File: src/rtl/sram_access_ctrl.sv
// SRAM macro access sequencer: precharge -> wordline/write-drive -> sense -> read-data capture.
// All array-facing controls are registered so the mixed-signal phases never overlap.
module sram_access_ctrl #(
    parameter int COLS    = 16,
    parameter int ROWS    = 16,
    parameter int ADDR_W  = 4,
    parameter int PRE_CYC = 1,
    parameter int RD_CYC  = 2,
    parameter int WR_CYC  = 2
) (
    input  logic              clk,
    input  logic              rst,
    input  logic              req_valid,
    output logic              req_ready,
    input  logic              req_we,
    input  logic [ADDR_W-1:0] req_addr,
    input  logic [COLS-1:0]   req_wdata,
    output logic              precharge_en,
    output logic [ROWS-1:0]   wl_sel,
    output logic              wr_en,
    output logic [COLS-1:0]   wr_data,
    output logic              sa_en,
    input  logic [COLS-1:0]   preout,
    output logic              rd_valid,
    output logic [COLS-1:0]   rd_data
);

    localparam int MAX_AB = (PRE_CYC > RD_CYC) ? PRE_CYC : RD_CYC;
    localparam int MAXC   = (MAX_AB > WR_CYC) ? MAX_AB : WR_CYC;
    localparam int CNT_W  = (MAXC > 1) ? $clog2(MAXC) : 1;

    localparam logic [CNT_W-1:0] PRE_LAST = CNT_W'(PRE_CYC - 1);
    localparam logic [CNT_W-1:0] RD_LAST  = CNT_W'(RD_CYC - 1);
    localparam logic [CNT_W-1:0] WR_LAST  = CNT_W'(WR_CYC - 1);

    typedef enum logic [1:0] {
        IDLE,
        PRECH,
        ACCESS,
        SENSE
    } state_t;

    state_t             state_q, state_d;
    logic [CNT_W-1:0]   cnt_q, cnt_d;
    logic               we_q, we_d;
    logic [ADDR_W-1:0]  addr_q, addr_d;
    logic [COLS-1:0]    wdata_q, wdata_d;
    logic               addr_ok;
    logic               accept;
    logic [ROWS-1:0]    wl_dec;

    logic               precharge_d;
    logic [ROWS-1:0]    wl_sel_d;
    logic               wr_en_d;
    logic [COLS-1:0]    wr_data_d;
    logic               sa_en_d;
    logic               rd_valid_d;
    logic [COLS-1:0]    rd_data_d;

    assign req_ready = (state_q == IDLE) && !rst;
    assign accept    = req_valid && req_ready;
    assign addr_ok   = int'(addr_q) < ROWS;

    always_comb begin
        state_d    = state_q;
        cnt_d      = cnt_q + CNT_W'(1);
        we_d       = we_q;
        addr_d     = addr_q;
        wdata_d    = wdata_q;
        rd_valid_d = 1'b0;
        rd_data_d  = rd_data;
        case (state_q)
            IDLE: begin
                cnt_d = '0;
                if (accept) begin
                    state_d = PRECH;
                    we_d    = req_we;
                    addr_d  = req_addr;
                    wdata_d = req_wdata;
                end
            end
            PRECH: begin
                if (cnt_q == PRE_LAST) state_d = ACCESS;
            end
            ACCESS: begin
                if (we_q) begin
                    if (cnt_q == WR_LAST) state_d = IDLE;
                end else begin
                    if (cnt_q == RD_LAST) state_d = SENSE;
                end
            end
            SENSE: begin
                state_d    = IDLE;
                rd_valid_d = 1'b1;
                // Unmapped rows never had a wordline raised, so the bitlines carry nothing.
                rd_data_d  = addr_ok ? preout : '0;
            end
            default: state_d = IDLE;
        endcase
        if (state_d != state_q) cnt_d = '0;
    end

    // Rows beyond ROWS have no decode bit, so out-of-range addresses select nothing.
    always_comb begin
        wl_dec = '0;
        for (int unsigned i = 0; i < ROWS; i++) begin
            if (addr_d == ADDR_W'(i)) wl_dec[i] = 1'b1;
        end
    end

    // Outputs are derived from the next state so they register in step with it.
    always_comb begin
        precharge_d = (state_d == PRECH);
        wl_sel_d    = ((state_d == ACCESS) || (state_d == SENSE)) ? wl_dec : '0;
        wr_en_d     = (state_d == ACCESS) && we_d;
        wr_data_d   = wr_en_d ? wdata_d : '0;
        sa_en_d     = (state_d == SENSE);
    end

    always_ff @(posedge clk) begin
        if (rst) begin
            state_q      <= IDLE;
            cnt_q        <= '0;
            we_q         <= 1'b0;
            addr_q       <= '0;
            wdata_q      <= '0;
            precharge_en <= 1'b0;
            wl_sel       <= '0;
            wr_en        <= 1'b0;
            wr_data      <= '0;
            sa_en        <= 1'b0;
            rd_valid     <= 1'b0;
            rd_data      <= '0;
        end else begin
            state_q      <= state_d;
            cnt_q        <= cnt_d;
            we_q         <= we_d;
            addr_q       <= addr_d;
            wdata_q      <= wdata_d;
            precharge_en <= precharge_d;
            wl_sel       <= wl_sel_d;
            wr_en        <= wr_en_d;
            wr_data      <= wr_data_d;
            sa_en        <= sa_en_d;
            rd_valid     <= rd_valid_d;
            rd_data      <= rd_data_d;
        end
    end

endmodule

File: config.mk
export PLATFORM = ihp-sg13g2
export DESIGN_NAME = sram_access_ctrl
export DESIGN_NICKNAME = d
export VERILOG_FILES = /design/src/rtl/sram_access_ctrl.sv
export SDC_FILE = /design/constraint.sdc
export NUM_CORES = 1
export LEC_CHECK = 0
export BUFFER_PORTS_ARGS = -buffer_cell sg13g2_buf_1
export CORE_UTILIZATION = 46
export CTS_CLUSTER_DIAMETER = 80
export DETAILED_ROUTE_END_ITERATION = 16
export PLACE_DENSITY = 0.72
export SLEW_MARGIN = 20
export SYNTH_ARGS = -nofsm -noshare
export SYNTH_HDL_FRONTEND = slang
export SYNTH_SLANG_ARGS = --single-unit
export TNS_END_PERCENT = 20
File: constraint.sdc
create_clock -name clk -period 1.93 [get_ports clk]
set_clock_uncertainty 0.1 [all_clocks]
set_input_delay 0.0965 -clock clk [delete_from_list [all_inputs] [get_ports clk]]
set_output_delay 0.0965 -clock clk [all_outputs]
set_load 0.01 [all_outputs]
==> results of run 1 <==
## layout by cell type (no fill, tap or decap), drive strengths merged
cell type,instances
nand3,18
a21oi,38
nand3b,1
nor2b,26
nand2,42
nor4,1
nand4,14
o21ai,1
and2,21
inv,7
dlygate4sd3,40
nor2,9
mux2,18
buf,134
xor2,1
dfrbpq,76
a22oi,1
nand2b,1
tiehi,76
nor3,1
## cell families after synthesis
family,after synthesis,share of synthesized area (%)
AO/OA/AOI/OAI,40,6.28
XOR/XNOR,1,0.246
buffers and inverters,22,4.81
flip-flops,76,63.2
multiplexers,18,5.55
other,1,0.123
AND/OR/NAND/NOR,134,19.8
## cells in the mapped netlist
| cell | number |
|---|---|
| sg13g2_a22oi_1 | 1 |
| sg13g2_and2_1 | 21 |
| sg13g2_nor2b_1 | 24 |
| sg13g2_tiehi | 1 |
| sg13g2_a21oi_1 | 37 |
| sg13g2_buf_8 | 7 |
| sg13g2_nor2_2 | 1 |
| sg13g2_buf_1 | 10 |
| sg13g2_nor2b_2 | 2 |
| sg13g2_dfrbpq_1 | 76 |
| sg13g2_mux2_1 | 18 |
| sg13g2_nor3_1 | 1 |
| sg13g2_nor2_1 | 8 |
| sg13g2_buf_4 | 2 |
| sg13g2_nand3b_1 | 1 |
| sg13g2_a21oi_2 | 1 |
| sg13g2_o21ai_1 | 1 |
| sg13g2_nor4_1 | 1 |
| sg13g2_nand3_1 | 18 |
| sg13g2_nand4_1 | 14 |
| sg13g2_xor2_1 | 1 |
| sg13g2_nand2_1 | 42 |
| sg13g2_nand2b_1 | 1 |
| sg13g2_inv_1 | 3 |
## sequential cells by signal (all words and copies together), names as in the netlist
| signal | cells |
|---|---|
| wr_en | 1 |
| wr_data | 16 |
| rd_valid | 1 |
| precharge_en | 1 |
| rd_data | 16 |
| wdata_q | 16 |
| addr_q | 4 |
| wl_sel | 16 |
| cnt_q | 1 |
| state_q | 2 |
| sa_en | 1 |
| we_q | 1 |
## final timing paths
| kind | slack [ps] | depth (start not counted) | startpoint | to |
|---|---|---|---|---|
| max | 560 | 7 | state_q[1] | wl_sel[13] |
| min | 190 | 2 | rd_data[9] | rd_data[9] |
| max reg2reg | 560 | 7 | state_q[1] | wl_sel[13] |
| min reg2reg | 190 | 2 | rd_data[9] | rd_data[9] |
## worst max-delay path, delay by kind of cell (launching register included)
family | cells | cell delay [ps]
buf+inv | 3 | 470
flops | 1 | 170
simple gates | 3 | 430
compound gates | 1 | 80
## through the flow
stage               area, sq um  hold slack [ps]  setup slack, ps  util (%)  power (W)
global placement           7020              162              604      56.7    0.00275
CTS                        8080              189              556      65.4    0.00385
floorplan                  6430              102              879         -    0.00269
detailed placement         7020              164              556      56.7    0.00277
global route               8080              191              457      65.4    0.00397
finish                     8080              195              562      65.4    0.00382
## cell type report
type                    count  area, sq um
clock buffers              17          392
clock inverters             4         21.8
fillers                   590         4280
inverters                   3         16.3
multi-input cells         193         1880
flip-flops and latches     76         3720
tie cells                  76          552
repair buffers            157         1500
## where the power goes
part	internal (W)	switching (W)
Sequential	0.00228	0.0000314
Clock	0.000629	0.000392
Combinational	0.000223	0.000259
Total	0.00314	0.000682
## routing by layer
metal   track usage (%)  vias up  part of all wire (%)
Metal5                0        -                     0
Metal4                0        0                   2.0
Metal3             11.6       53                    46
Metal2             18.1     1142                    52
Metal1                -     1436                     -
## repair_timing
item | in CTS | in global routing
endpoints found under the hold margin | 61 | 0
endpoints found under the setup margin | 0 | 0
hold buffers | 40 | 0
==> out/summary.json, run 1 <==
{
  "cap_violations": {"value": 0},
  "cts.repair.resized": {"value": 0},
  "fp.dieW": {"value": 148, "unit": "um"},
  "post_cts_repair_setup_buffers": {"value": 0},
  "holdCritPathClass": {"value": "flop to flop"},
  "aggregate_global_route_resource_usage": {"value": 7.24, "unit": "%"},
  "globalplace.congestion": {"value": 0.523},
  "setup.worst_path.start_class": {"value": "flop"},
  "route.metal4.wl": {"value": 219, "unit": "um"},
  "antenna_violations_before_repair": {"value": 0},
  "routed-wl-metal3": {"value": 5.03, "unit": "mm"},
  "crit_arrival": {"value": 1470, "unit": "ps"},
  "post_route_cells_drive_above_1_share": {"value": 3.99, "unit": "%"},
  "finalSetupTns": {"value": 0, "unit": "ps"},
  "critical_path_required": {"value": 2030, "unit": "ps"},
  "achievable-frequency": {"value": 0.731, "unit": "GHz"},
  "timing.critical_path.mode_cell": {"value": "sg13g2_buf_1"},
  "fanout_violations": {"value": 1},
  "non_filler_instances": {"value": 526},
  "hpwlAfterDp": {"value": 8.04, "unit": "mm"},
  "grt_max_degree": {"value": 17},
  "ir_drop": {"value": 4540, "unit": "uV"},
  "critical-path-max-stage-delay": {"value": 200, "unit": "ps"},
  "io_buffer_count": {"value": 92},
  "viasPerCell": {"value": 5.00},
  "clk-insertion-delay-late": {"value": 330, "unit": "ps"},
  "clock_sinks": {"value": 76},
  "syn_avg_cell_area": {"value": 20.2, "unit": "sq um"},
  "part_of_the_yosys_area_used_for_sequential_elements": {"value": 63.2, "unit": "%"},
  "drcViolationCount": {"value": 0},
  "hold_violation_total_from_the_final_report": {"value": 0},
  "power.density": {"value": 472, "unit": "nW/um^2"},
  "floorplan.tapcells": {"value": 0},
  "worstSetupPathType": {"value": "flop to flop"},
  "flow.area_growth_from_synthesis": {"value": 37.2, "unit": "%"},
  "clockBufferDepth": {"value": 2},
  "rsz0062_at_grt": {"value": "false"},
  "path_cells": {"value": "buf_1, nor2b_2, and2_1, buf_1, buf_1, nand4_1, a21oi_1"},
  "outcome": {"value": "finished, violations left"},
  "diodes": {"value": 0},
  "dr_total_vias": {"value": 2631},
  "detail_route.wl_per_cell": {"value": 20.8, "unit": "um"},
  "report.final.slew_viol_count": {"value": 0},
  "endpoint_kind": {"value": "flop"},
  "syn_inst": {"value": 292},
  "clock_tree.htree_level_count": {"value": 4},
  "metal2Wirelength": {"value": 5.72, "unit": "mm"},
  "total_gr_overflow": {"value": 0},
  "grt_pass1_vias": {"value": 2811},
  "total_of_flip_flops_plus_latches_after_synthesis": {"value": 76},
  "syn-cell-area": {"value": 5890, "unit": "sq um"},
  "synthDominantAreaCellType": {"value": "sg13g2_dfrbpq_1"},
  "tightestPinTransition": {"value": 230, "unit": "ps"},
  "top_level_ports": {"value": 93},
  "dr.first_iter.drc_count": {"value": 180},
  "clockRootBuffer": {"value": "sg13g2_buf_4"},
  "initial_utilization": {"value": 47.6, "unit": "%"},
  "grt_first_pass_wirelength": {"value": 17.7, "unit": "mm"},
  "total_setup_violations_reported_at_the_end_of_the_flow": {"value": 0},
  "tritoncts": {"value": "done"},
  "yosysWarningCount": {"value": 1},
  "tritoncts.num_buffers": {"value": 17},
  "slew-limit-headroom": {"value": 90.8, "unit": "%"},
  "die-area": {"value": 21900, "unit": "sq um"},
  "drt.antenna.violating_nets": {"value": 0},
  "fin_nets": {"value": 564},
  "ys_top_cells_by_area": {"value": "sg13g2_dfrbpq_1 63%, sg13g2_a21oi_1 5.7%, sg13g2_mux2_1 5.5%, sg13g2_nand2_1 5.2%, sg13g2_nor2b_1 3.7%"},
  "yosysUniqueCellTypes": {"value": 24},
  "slowest_stage": {"value": "sg13g2_and2_1"},
  "leakage": {"value": 319, "unit": "nW"},
  "clk_pin_slew_worst_paths": {"value": 30, "unit": "ps"},
  "violations": {"value": "fanout limit"},
  "floorplan.rows": {"value": 29},
  "layout_min_cycle_time": {"value": 1370, "unit": "ps"},
  "drt-pass1-iter-count": {"value": 4},
  "die_height": {"value": 148, "unit": "um"},
  "core-area": {"value": 12400, "unit": "sq um"},
  "crit_path_max_fanout": {"value": 8},
  "numPlacedInstances": {"value": 465},
  "post_synth_top_area_share": {"value": 63.2, "unit": "%"},
  "final.period_utilization": {"value": 70.9, "unit": "%"},
  "drt_wl_total": {"value": 11.0, "unit": "mm"}
}
No activity file was read; power rests on OpenSTA's default activity.
==> run 2: changes to the inputs <==
--- a/config.mk
+++ b/config.mk
@@ -9,7 +9,7 @@
 export CORE_UTILIZATION = 46
 export CTS_CLUSTER_DIAMETER = 80
 export DETAILED_ROUTE_END_ITERATION = 16
-export PLACE_DENSITY = 0.72
+export PLACE_DENSITY = 0.75
 export SLEW_MARGIN = 20
 export SYNTH_ARGS = -nofsm -noshare
 export SYNTH_HDL_FRONTEND = slang
==> constraint.sdc (replaced) <==
create_clock -name clk -period 1.1 [get_ports clk]
set_clock_uncertainty 0.1 [all_clocks]
set_input_delay 0.055 -clock clk [delete_from_list [all_inputs] [get_ports clk]]
set_output_delay 0.055 -clock clk [all_outputs]
set_load 0.01 [all_outputs]
==> run 2 against run 1 <==
Effect of this change:
- global-route usage rose by 0.42 points
- clock power increased by 77%
- die area did not move
- critical endpoint is now wr_data[1]
- the run still ends with fanout limit unresolved
- sequential share of layout area decreased by 1.1 points
==> out/summary.json, run 2 (synthesis results as in run 1) <==
{
  "tightestPinTransition": {"value": 225, "unit": "ps"},
  "tritoncts.num_buffers": {"value": 17},
  "total_setup_violations_reported_at_the_end_of_the_flow": {"value": 0},
  "crit_family": {"value": "buffers and inverters"},
  "leakage": {"value": 312, "unit": "nW"},
  "outcome": {"value": "finished, violations left"},
  "fanout_violations": {"value": 1},
  "grt_pass1_vias": {"value": 2817},
  "power.net_switching": {"value": 0.00125, "unit": "W"},
  "post_route_cells_drive_above_1_share": {"value": 8.22, "unit": "%"},
  "final_cell_mix": {"value": "109 x sg13g2_buf_1, 76 x sg13g2_tiehi, 74 x sg13g2_dfrbpq_1, 41 x sg13g2_nand2_1, 39 x sg13g2_dlygate4sd3_1"},
  "core-area": {"value": 12400, "unit": "sq um"},
  "die_height": {"value": 148, "unit": "um"},
  "holdCritPathClass": {"value": "input pin to flop"},
  "rsz0062_at_grt": {"value": "true"},
  "endpoint_kind": {"value": "flop"},
  "share_of_power_burned_in_combinational_logic": {"value": 14.3, "unit": "%"},
  "worst_setup_slack_final": {"value": 24.4, "unit": "ps"},
  "grt_first_pass_wirelength": {"value": 18.5, "unit": "mm"},
  "fin_nets": {"value": 573},
  "gr-max-usage-layer": {"value": "Metal2"},
  "clock_sinks": {"value": 76},
  "worstSetupPathType": {"value": "flop to flop"},
  "clock_tree.htree_level_count": {"value": 4},
  "sw_frac_of_total": {"value": 18.2, "unit": "%"},
  "achievable-frequency": {"value": 0.930, "unit": "GHz"},
  "slowest_stage": {"value": "sg13g2_dfrbpq_2"},
  "power.total": {"value": 0.00687, "unit": "W"},
  "crit_path_max_fanout": {"value": 7},
  "final.period_utilization": {"value": 97.8, "unit": "%"},
  "violations": {"value": "fanout limit"},
  "preCtsSetupSlack": {"value": -9.99, "unit": "ps"},
  "critPathBufInv": {"value": 2},
  "sequentialPowerShare": {"value": 59.4, "unit": "%"},
  "antenna_violations_before_repair": {"value": 0},
  "initial_utilization": {"value": 47.6, "unit": "%"},
  "diodes": {"value": 0},
  "ir_drop": {"value": 9410, "unit": "uV"},
  "report.final.slew_viol_count": {"value": 0},
  "hpwlAfterDp": {"value": 8.63, "unit": "mm"},
  "floorplan.tapcells": {"value": 0},
  "aggregate_global_route_resource_usage": {"value": 7.66, "unit": "%"},
  "clk_pin_slew_worst_paths": {"value": 30, "unit": "ps"},
  "layout.cells.most_common": {"value": "sg13g2_buf_1"},
  "layout_min_cycle_time": {"value": 1080, "unit": "ps"},
  "top_level_ports": {"value": 93},
  "hold_violation_total_from_the_final_report": {"value": 0},
  "clockBufferDepth": {"value": 2},
  "critical-path-max-stage-delay": {"value": 200, "unit": "ps"},
  "critical_path_required": {"value": 1210, "unit": "ps"},
  "tritoncts": {"value": "done"},
  "power.density": {"value": 828, "unit": "nW/um^2"},
  "io_buffer_count": {"value": 92},
  "clk-insertion-delay-late": {"value": 330, "unit": "ps"},
  "crit_arrival": {"value": 1190, "unit": "ps"},
  "globalplace.congestion": {"value": 0.522},
  "metal3_usage": {"value": 11.2, "unit": "%"},
  "dr_total_vias": {"value": 2663},
  "internal-power": {"value": 0.00562, "unit": "W"},
  "drt.antenna.violating_nets": {"value": 0},
  "finalSetupTns": {"value": 0, "unit": "ps"},
  "viasPerCell": {"value": 4.98},
  "setup.worst_path.start_class": {"value": "flop"},
  "die-area": {"value": 21900, "unit": "sq um"},
  "dr.first_iter.drc_count": {"value": 182},
  "drcViolationCount": {"value": 0},
  "slew-limit-headroom": {"value": 91.0, "unit": "%"},
  "detail_route.wl_per_cell": {"value": 22.1, "unit": "um"},
  "flow.area_growth_from_synthesis": {"value": 40.8, "unit": "%"},
  "clockRootBuffer": {"value": "sg13g2_buf_4"},
  "total_gr_overflow": {"value": 0},
  "path_cells": {"value": "buf_2, nand3b_1, a21oi_2, buf_8, and2_1"},
  "postLayoutCellArea": {"value": 8290, "unit": "sq um"},
  "fp.dieW": {"value": 148, "unit": "um"},
  "share_clk_of_total_power": {"value": 26.3, "unit": "%"},
  "grt.metal4_usage": {"value": 0, "unit": "%"},
  "drt-pass1-iter-count": {"value": 4},
  "global_route.usage.metal2": {"value": 20.5, "unit": "%"},
  "cap_violations": {"value": 0},
  "grt_max_degree": {"value": 17},
  "drt_wl_total": {"value": 11.8, "unit": "mm"},
  "placed_cell_area": {"value": 7160, "unit": "sq um"},
  "floorplan.rows": {"value": 29}
}
==> run 2: worst paths after layout <==
kind	startpoint	to	slack [ps]	cells past startpoint
worst min-delay path	rst	sa_en	30	5
worst max register to register	state_q[0]	wr_data[1]	20	5
worst max-delay path	state_q[0]	wr_data[1]	20	5
worst min register to register	rd_data[15]	rd_data[15]	200	2
==> run 2: stage by stage <==
stage | util (%) | hold WS, ps | cells
global route | 67.0 | 35.3 | 535
detailed placement | 57.9 | 121 | 474
global placement | 57.9 | 121 | 474
finish | 67.0 | 30.2 | 535
CTS | 66.4 | 18.8 | 534
floorplan | - | 60.8 | 367
==> run 2: final cells by class <==
| cell class | instances | area, sq um |
|---|---|---|
| clock inverters | 4 | 21.8 |
| inverters | 3 | 16.3 |
| fillers | 570 | 4080 |
| tie cells | 76 | 552 |
| multi-input cells | 193 | 1880 |
| flip-flops and latches | 76 | 3730 |
| repair buffers | 166 | 1700 |
| clock buffers | 17 | 392 |
==> run 2: worst register-to-register path: stages, from the launching register on <==
cell,delay (ps)
sg13g2_dfrbpq_2,200
sg13g2_buf_2,110
sg13g2_nand3b_1,150
sg13g2_a21oi_2,180
sg13g2_buf_8,130
sg13g2_and2_1,90
==> run 2: power groups by stage <==
stage          Sequential, W  Clock [W]  Combinational (W)
6_report             0.00408    0.00181           0.000982
5_1_grt              0.00409    0.00197            0.00108
4_1_cts              0.00407    0.00186           0.000917
3_5_place_dp         0.00411          0           0.000828
3_3_place_gp         0.00410          0           0.000802
2_1_floorplan        0.00411          0           0.000618
==> run 2: routing by layer <==
metal	wire length, um	part of all wire, %
Metal2	6710	57
Metal3	4950	42
Metal4	192	1.6
Metal5	0	0
==> run 2: timing repair <==
| item | CTS | global route |
|---|---|---|
| endpoints found under the hold margin | 62 | 0 |
| setup endpoints to repair | 4 | 53 |
| setup buffers | 0 | 2 |
| hold buffers | 39 | 0 |
| gates resized for setup | 1 | 16 |
| pin swaps | 0 | 4 |
| cloned | 0 | 0 |
==> run 3: changes to the inputs <==
==> constraint.sdc (replaced) <==
create_clock -name clk -period 1.1 [get_ports clk]
set_clock_uncertainty 0.1 [all_clocks]
set_input_delay 0 -clock clk [delete_from_list [all_inputs] [get_ports clk]]
set_output_delay 0 -clock clk [all_outputs]
set_load 0.01 [all_outputs]
==> run 3 against run 2 <==
Effect of this change:
- the flow still finishes with violations (fanout limit)
- hold slack better by 81 ps
- final cell count rose by 1.5%
- register-to-register slack about the same
- core utilization grew 0.44 points
- non-clock buffer count is 8 higher
- combinational power up 1%
- cell area grew 0.66%
- critical path type unchanged
- critical endpoint is now wl_sel[15]
- largest power group unchanged
==> out/summary.json, run 3 (synthesis results as in run 1) <==
{
  "tritoncts.num_buffers": {"value": 17},
  "drt.antenna.violating_nets": {"value": 0},
  "crit_start": {"value": "state_q[0]"},
  "io_buffer_count": {"value": 92},
  "grt_first_pass_wirelength": {"value": 18.9, "unit": "mm"},
  "floorplan.tapcells": {"value": 0},
  "crit_family": {"value": "simple AND/OR/NAND/NOR gates"},
  "critPathBufInv": {"value": 2},
  "slowest_stage": {"value": "sg13g2_dfrbpq_2"},
  "holdCritPathClass": {"value": "input pin to flop"},
  "endpoint_kind": {"value": "flop"},
  "total_setup_violations_reported_at_the_end_of_the_flow": {"value": 0},
  "outcome": {"value": "finished, violations left"},
  "r2r-start": {"value": "state_q[0]"},
  "final.period_utilization": {"value": 96.6, "unit": "%"},
  "drt-pass1-iter-count": {"value": 4},
  "clk-insertion-delay-late": {"value": 330, "unit": "ps"},
  "critical-path-max-stage-delay": {"value": 200, "unit": "ps"},
  "layout.core_utilization": {"value": 67.5, "unit": "%"},
  "floorplan.rows": {"value": 29},
  "critical_path_required": {"value": 1210, "unit": "ps"},
  "detail_route.wl_per_cell": {"value": 21.8, "unit": "um"},
  "dr_total_vias": {"value": 2708},
  "setup.worst_path.start_class": {"value": "flop"},
  "final_cell_mix": {"value": "116 x sg13g2_buf_1, 76 x sg13g2_tiehi, 74 x sg13g2_dfrbpq_1, 42 x sg13g2_nand2_1, 42 x sg13g2_dlygate4sd3_1"},
  "layout_min_cycle_time": {"value": 1060, "unit": "ps"},
  "report.final.slew_viol_count": {"value": 0},
  "tritoncts": {"value": "done"},
  "core-area": {"value": 12400, "unit": "sq um"},
  "placed_cell_area": {"value": 7160, "unit": "sq um"},
  "crit_path_max_fanout": {"value": 8},
  "setup_slack_of_the_most_critical_reg_to_reg_path": {"value": 40, "unit": "ps"},
  "die_height": {"value": 148, "unit": "um"},
  "finalSetupTns": {"value": 0, "unit": "ps"},
  "die-area": {"value": 21900, "unit": "sq um"},
  "grt_pass1_vias": {"value": 2809},
  "cap_violations": {"value": 0},
  "hold_violation_total_from_the_final_report": {"value": 0},
  "fin_nets": {"value": 581},
  "reg_to_reg_endpoint": {"value": "wl_sel[15]"},
  "leakage": {"value": 305, "unit": "nW"},
  "hpwlAfterDp": {"value": 8.57, "unit": "mm"},
  "hold_start": {"value": "preout[9]"},
  "post_route_cells_drive_above_1_share": {"value": 7.55, "unit": "%"},
  "drcViolationCount": {"value": 0},
  "aggregate_global_route_resource_usage": {"value": 7.78, "unit": "%"},
  "postLayoutCellArea": {"value": 8340, "unit": "sq um"},
  "clk_pin_slew_worst_paths": {"value": 30, "unit": "ps"},
  "dr.first_iter.drc_count": {"value": 228},
  "preCtsSetupSlack": {"value": -2.54, "unit": "ps"},
  "flow.area_growth_from_synthesis": {"value": 41.7, "unit": "%"},
  "rsz0062_at_grt": {"value": "true"},
  "worst_setup_slack_final": {"value": 37.1, "unit": "ps"},
  "tightestPinTransition": {"value": 222, "unit": "ps"},
  "globalplace.congestion": {"value": 0.523},
  "grt_max_degree": {"value": 17},
  "achievable-frequency": {"value": 0.941, "unit": "GHz"},
  "worstSetupPathType": {"value": "flop to flop"},
  "diodes": {"value": 0},
  "top_level_ports": {"value": 93},
  "antenna_violations_before_repair": {"value": 0},
  "power.density": {"value": 826, "unit": "nW/um^2"},
  "fanout_violations": {"value": 1},
  "crit_arrival": {"value": 1170, "unit": "ps"},
  "clockBufferDepth": {"value": 2},
  "slew-limit-headroom": {"value": 91.2, "unit": "%"},
  "ir_drop": {"value": 11100, "unit": "uV"},
  "min_delay_path_depth": {"value": 4},
  "viasPerCell": {"value": 4.99},
  "total_gr_overflow": {"value": 0},
  "initial_utilization": {"value": 47.6, "unit": "%"},
  "clock_sinks": {"value": 76},
  "path_cells": {"value": "nor2_2, buf_1, nand2_1, buf_8, mux2_1, nor2_1"},
  "hold_critical_path_endpoint": {"value": "rd_data[9]"},
  "drt_wl_total": {"value": 11.8, "unit": "mm"},
  "clock_tree.htree_level_count": {"value": 4},
  "clockRootBuffer": {"value": "sg13g2_buf_4"},
  "number_of_fillers_in_the_final_layout": {"value": 585},
  "violations": {"value": "fanout limit"},
  "layout.cells.most_common": {"value": "sg13g2_buf_1"},
  "fp.dieW": {"value": 148, "unit": "um"},
  "timing.reg2reg.worst_path_depth": {"value": 6}
}
## run 3: cell count changes in the layout (fill, tap and decap cells not counted)
cell,delta
sg13g2_buf_1,+7
sg13g2_buf_2,-1
sg13g2_buf_4,+1
sg13g2_buf_8,-2
sg13g2_dlygate4sd3_1,+3
sg13g2_nand2_1,+1
sg13g2_nand2_2,-1
## run 3: worst max path at each step
| stage | endpoint | slack [ps] | cells past startpoint |
|---|---|---|---|
| 2_1_floorplan | wr_data[10] | 50 | 7 |
| 3_3_place_gp | rd_data[13] | 20 | 5 |
| 3_5_place_dp | rd_data[13] | -3 | 5 |
| 4_1_cts | wl_sel[0] | 10 | 6 |
| 5_1_grt | addr_q[1] | -40 | 7 |
| 6_report | wl_sel[15] | 40 | 6 |
## run 3: per-stage QoR
step           hold WS [ps]  instances  total power, W
6_report                111        543         0.00689
5_1_grt                82.9        543         0.00718
4_1_cts                82.7        538         0.00688
3_5_place_dp           71.6        475         0.00494
3_3_place_gp           65.5        475         0.00491
2_1_floorplan          5.76        367         0.00473
## run 3: cell type report
class	instances	area (sq um)	share of cell area, %
sequential	76	3730	44.7
multi-input combinational	193	1880	22.5
timing repair buffer	174	1760	21.0
tie	76	552	6.61
clock buffer	17	392	4.70
clock inverter	4	21.8	0.261
inverter	3	16.3	0.196
## run 3: worst register-to-register path: stages, from the launching register on
cell and delay [ps]:
sg13g2_dfrbpq_2 200, sg13g2_nor2_2 60, sg13g2_buf_1 100, sg13g2_nand2_1 160
sg13g2_buf_8 130, sg13g2_mux2_1 130, sg13g2_nor2_1 60
## run 3: timing repair
item | in CTS | in global routing
pin swaps | 0 | 6
cloned | 0 | 0
endpoints found under the setup margin | 5 | 40
hold endpoints to repair | 72 | 0
setup buffers | 0 | 5
hold buffers | 42 | 0
gates resized for setup | 4 | 11
## run 3: per-layer routing
metal   wire, um  GRT usage, %  vias up
Metal3      4980          11.8       70
Metal4       312             0        4
Metal1         -             -     1474
Metal5        42             0        -
Metal2      6510          20.3     1160
## run 3: report_power, final
group / total [W] / switching [W] / internal [W]
registers: 0.00408 / 0.0000657 / 0.00401
logic: 0.000994 / 0.000488 / 0.000506
clock network: 0.00182 / 0.000718 / 0.00111
total: 0.00689 / 0.00127 / 0.00562
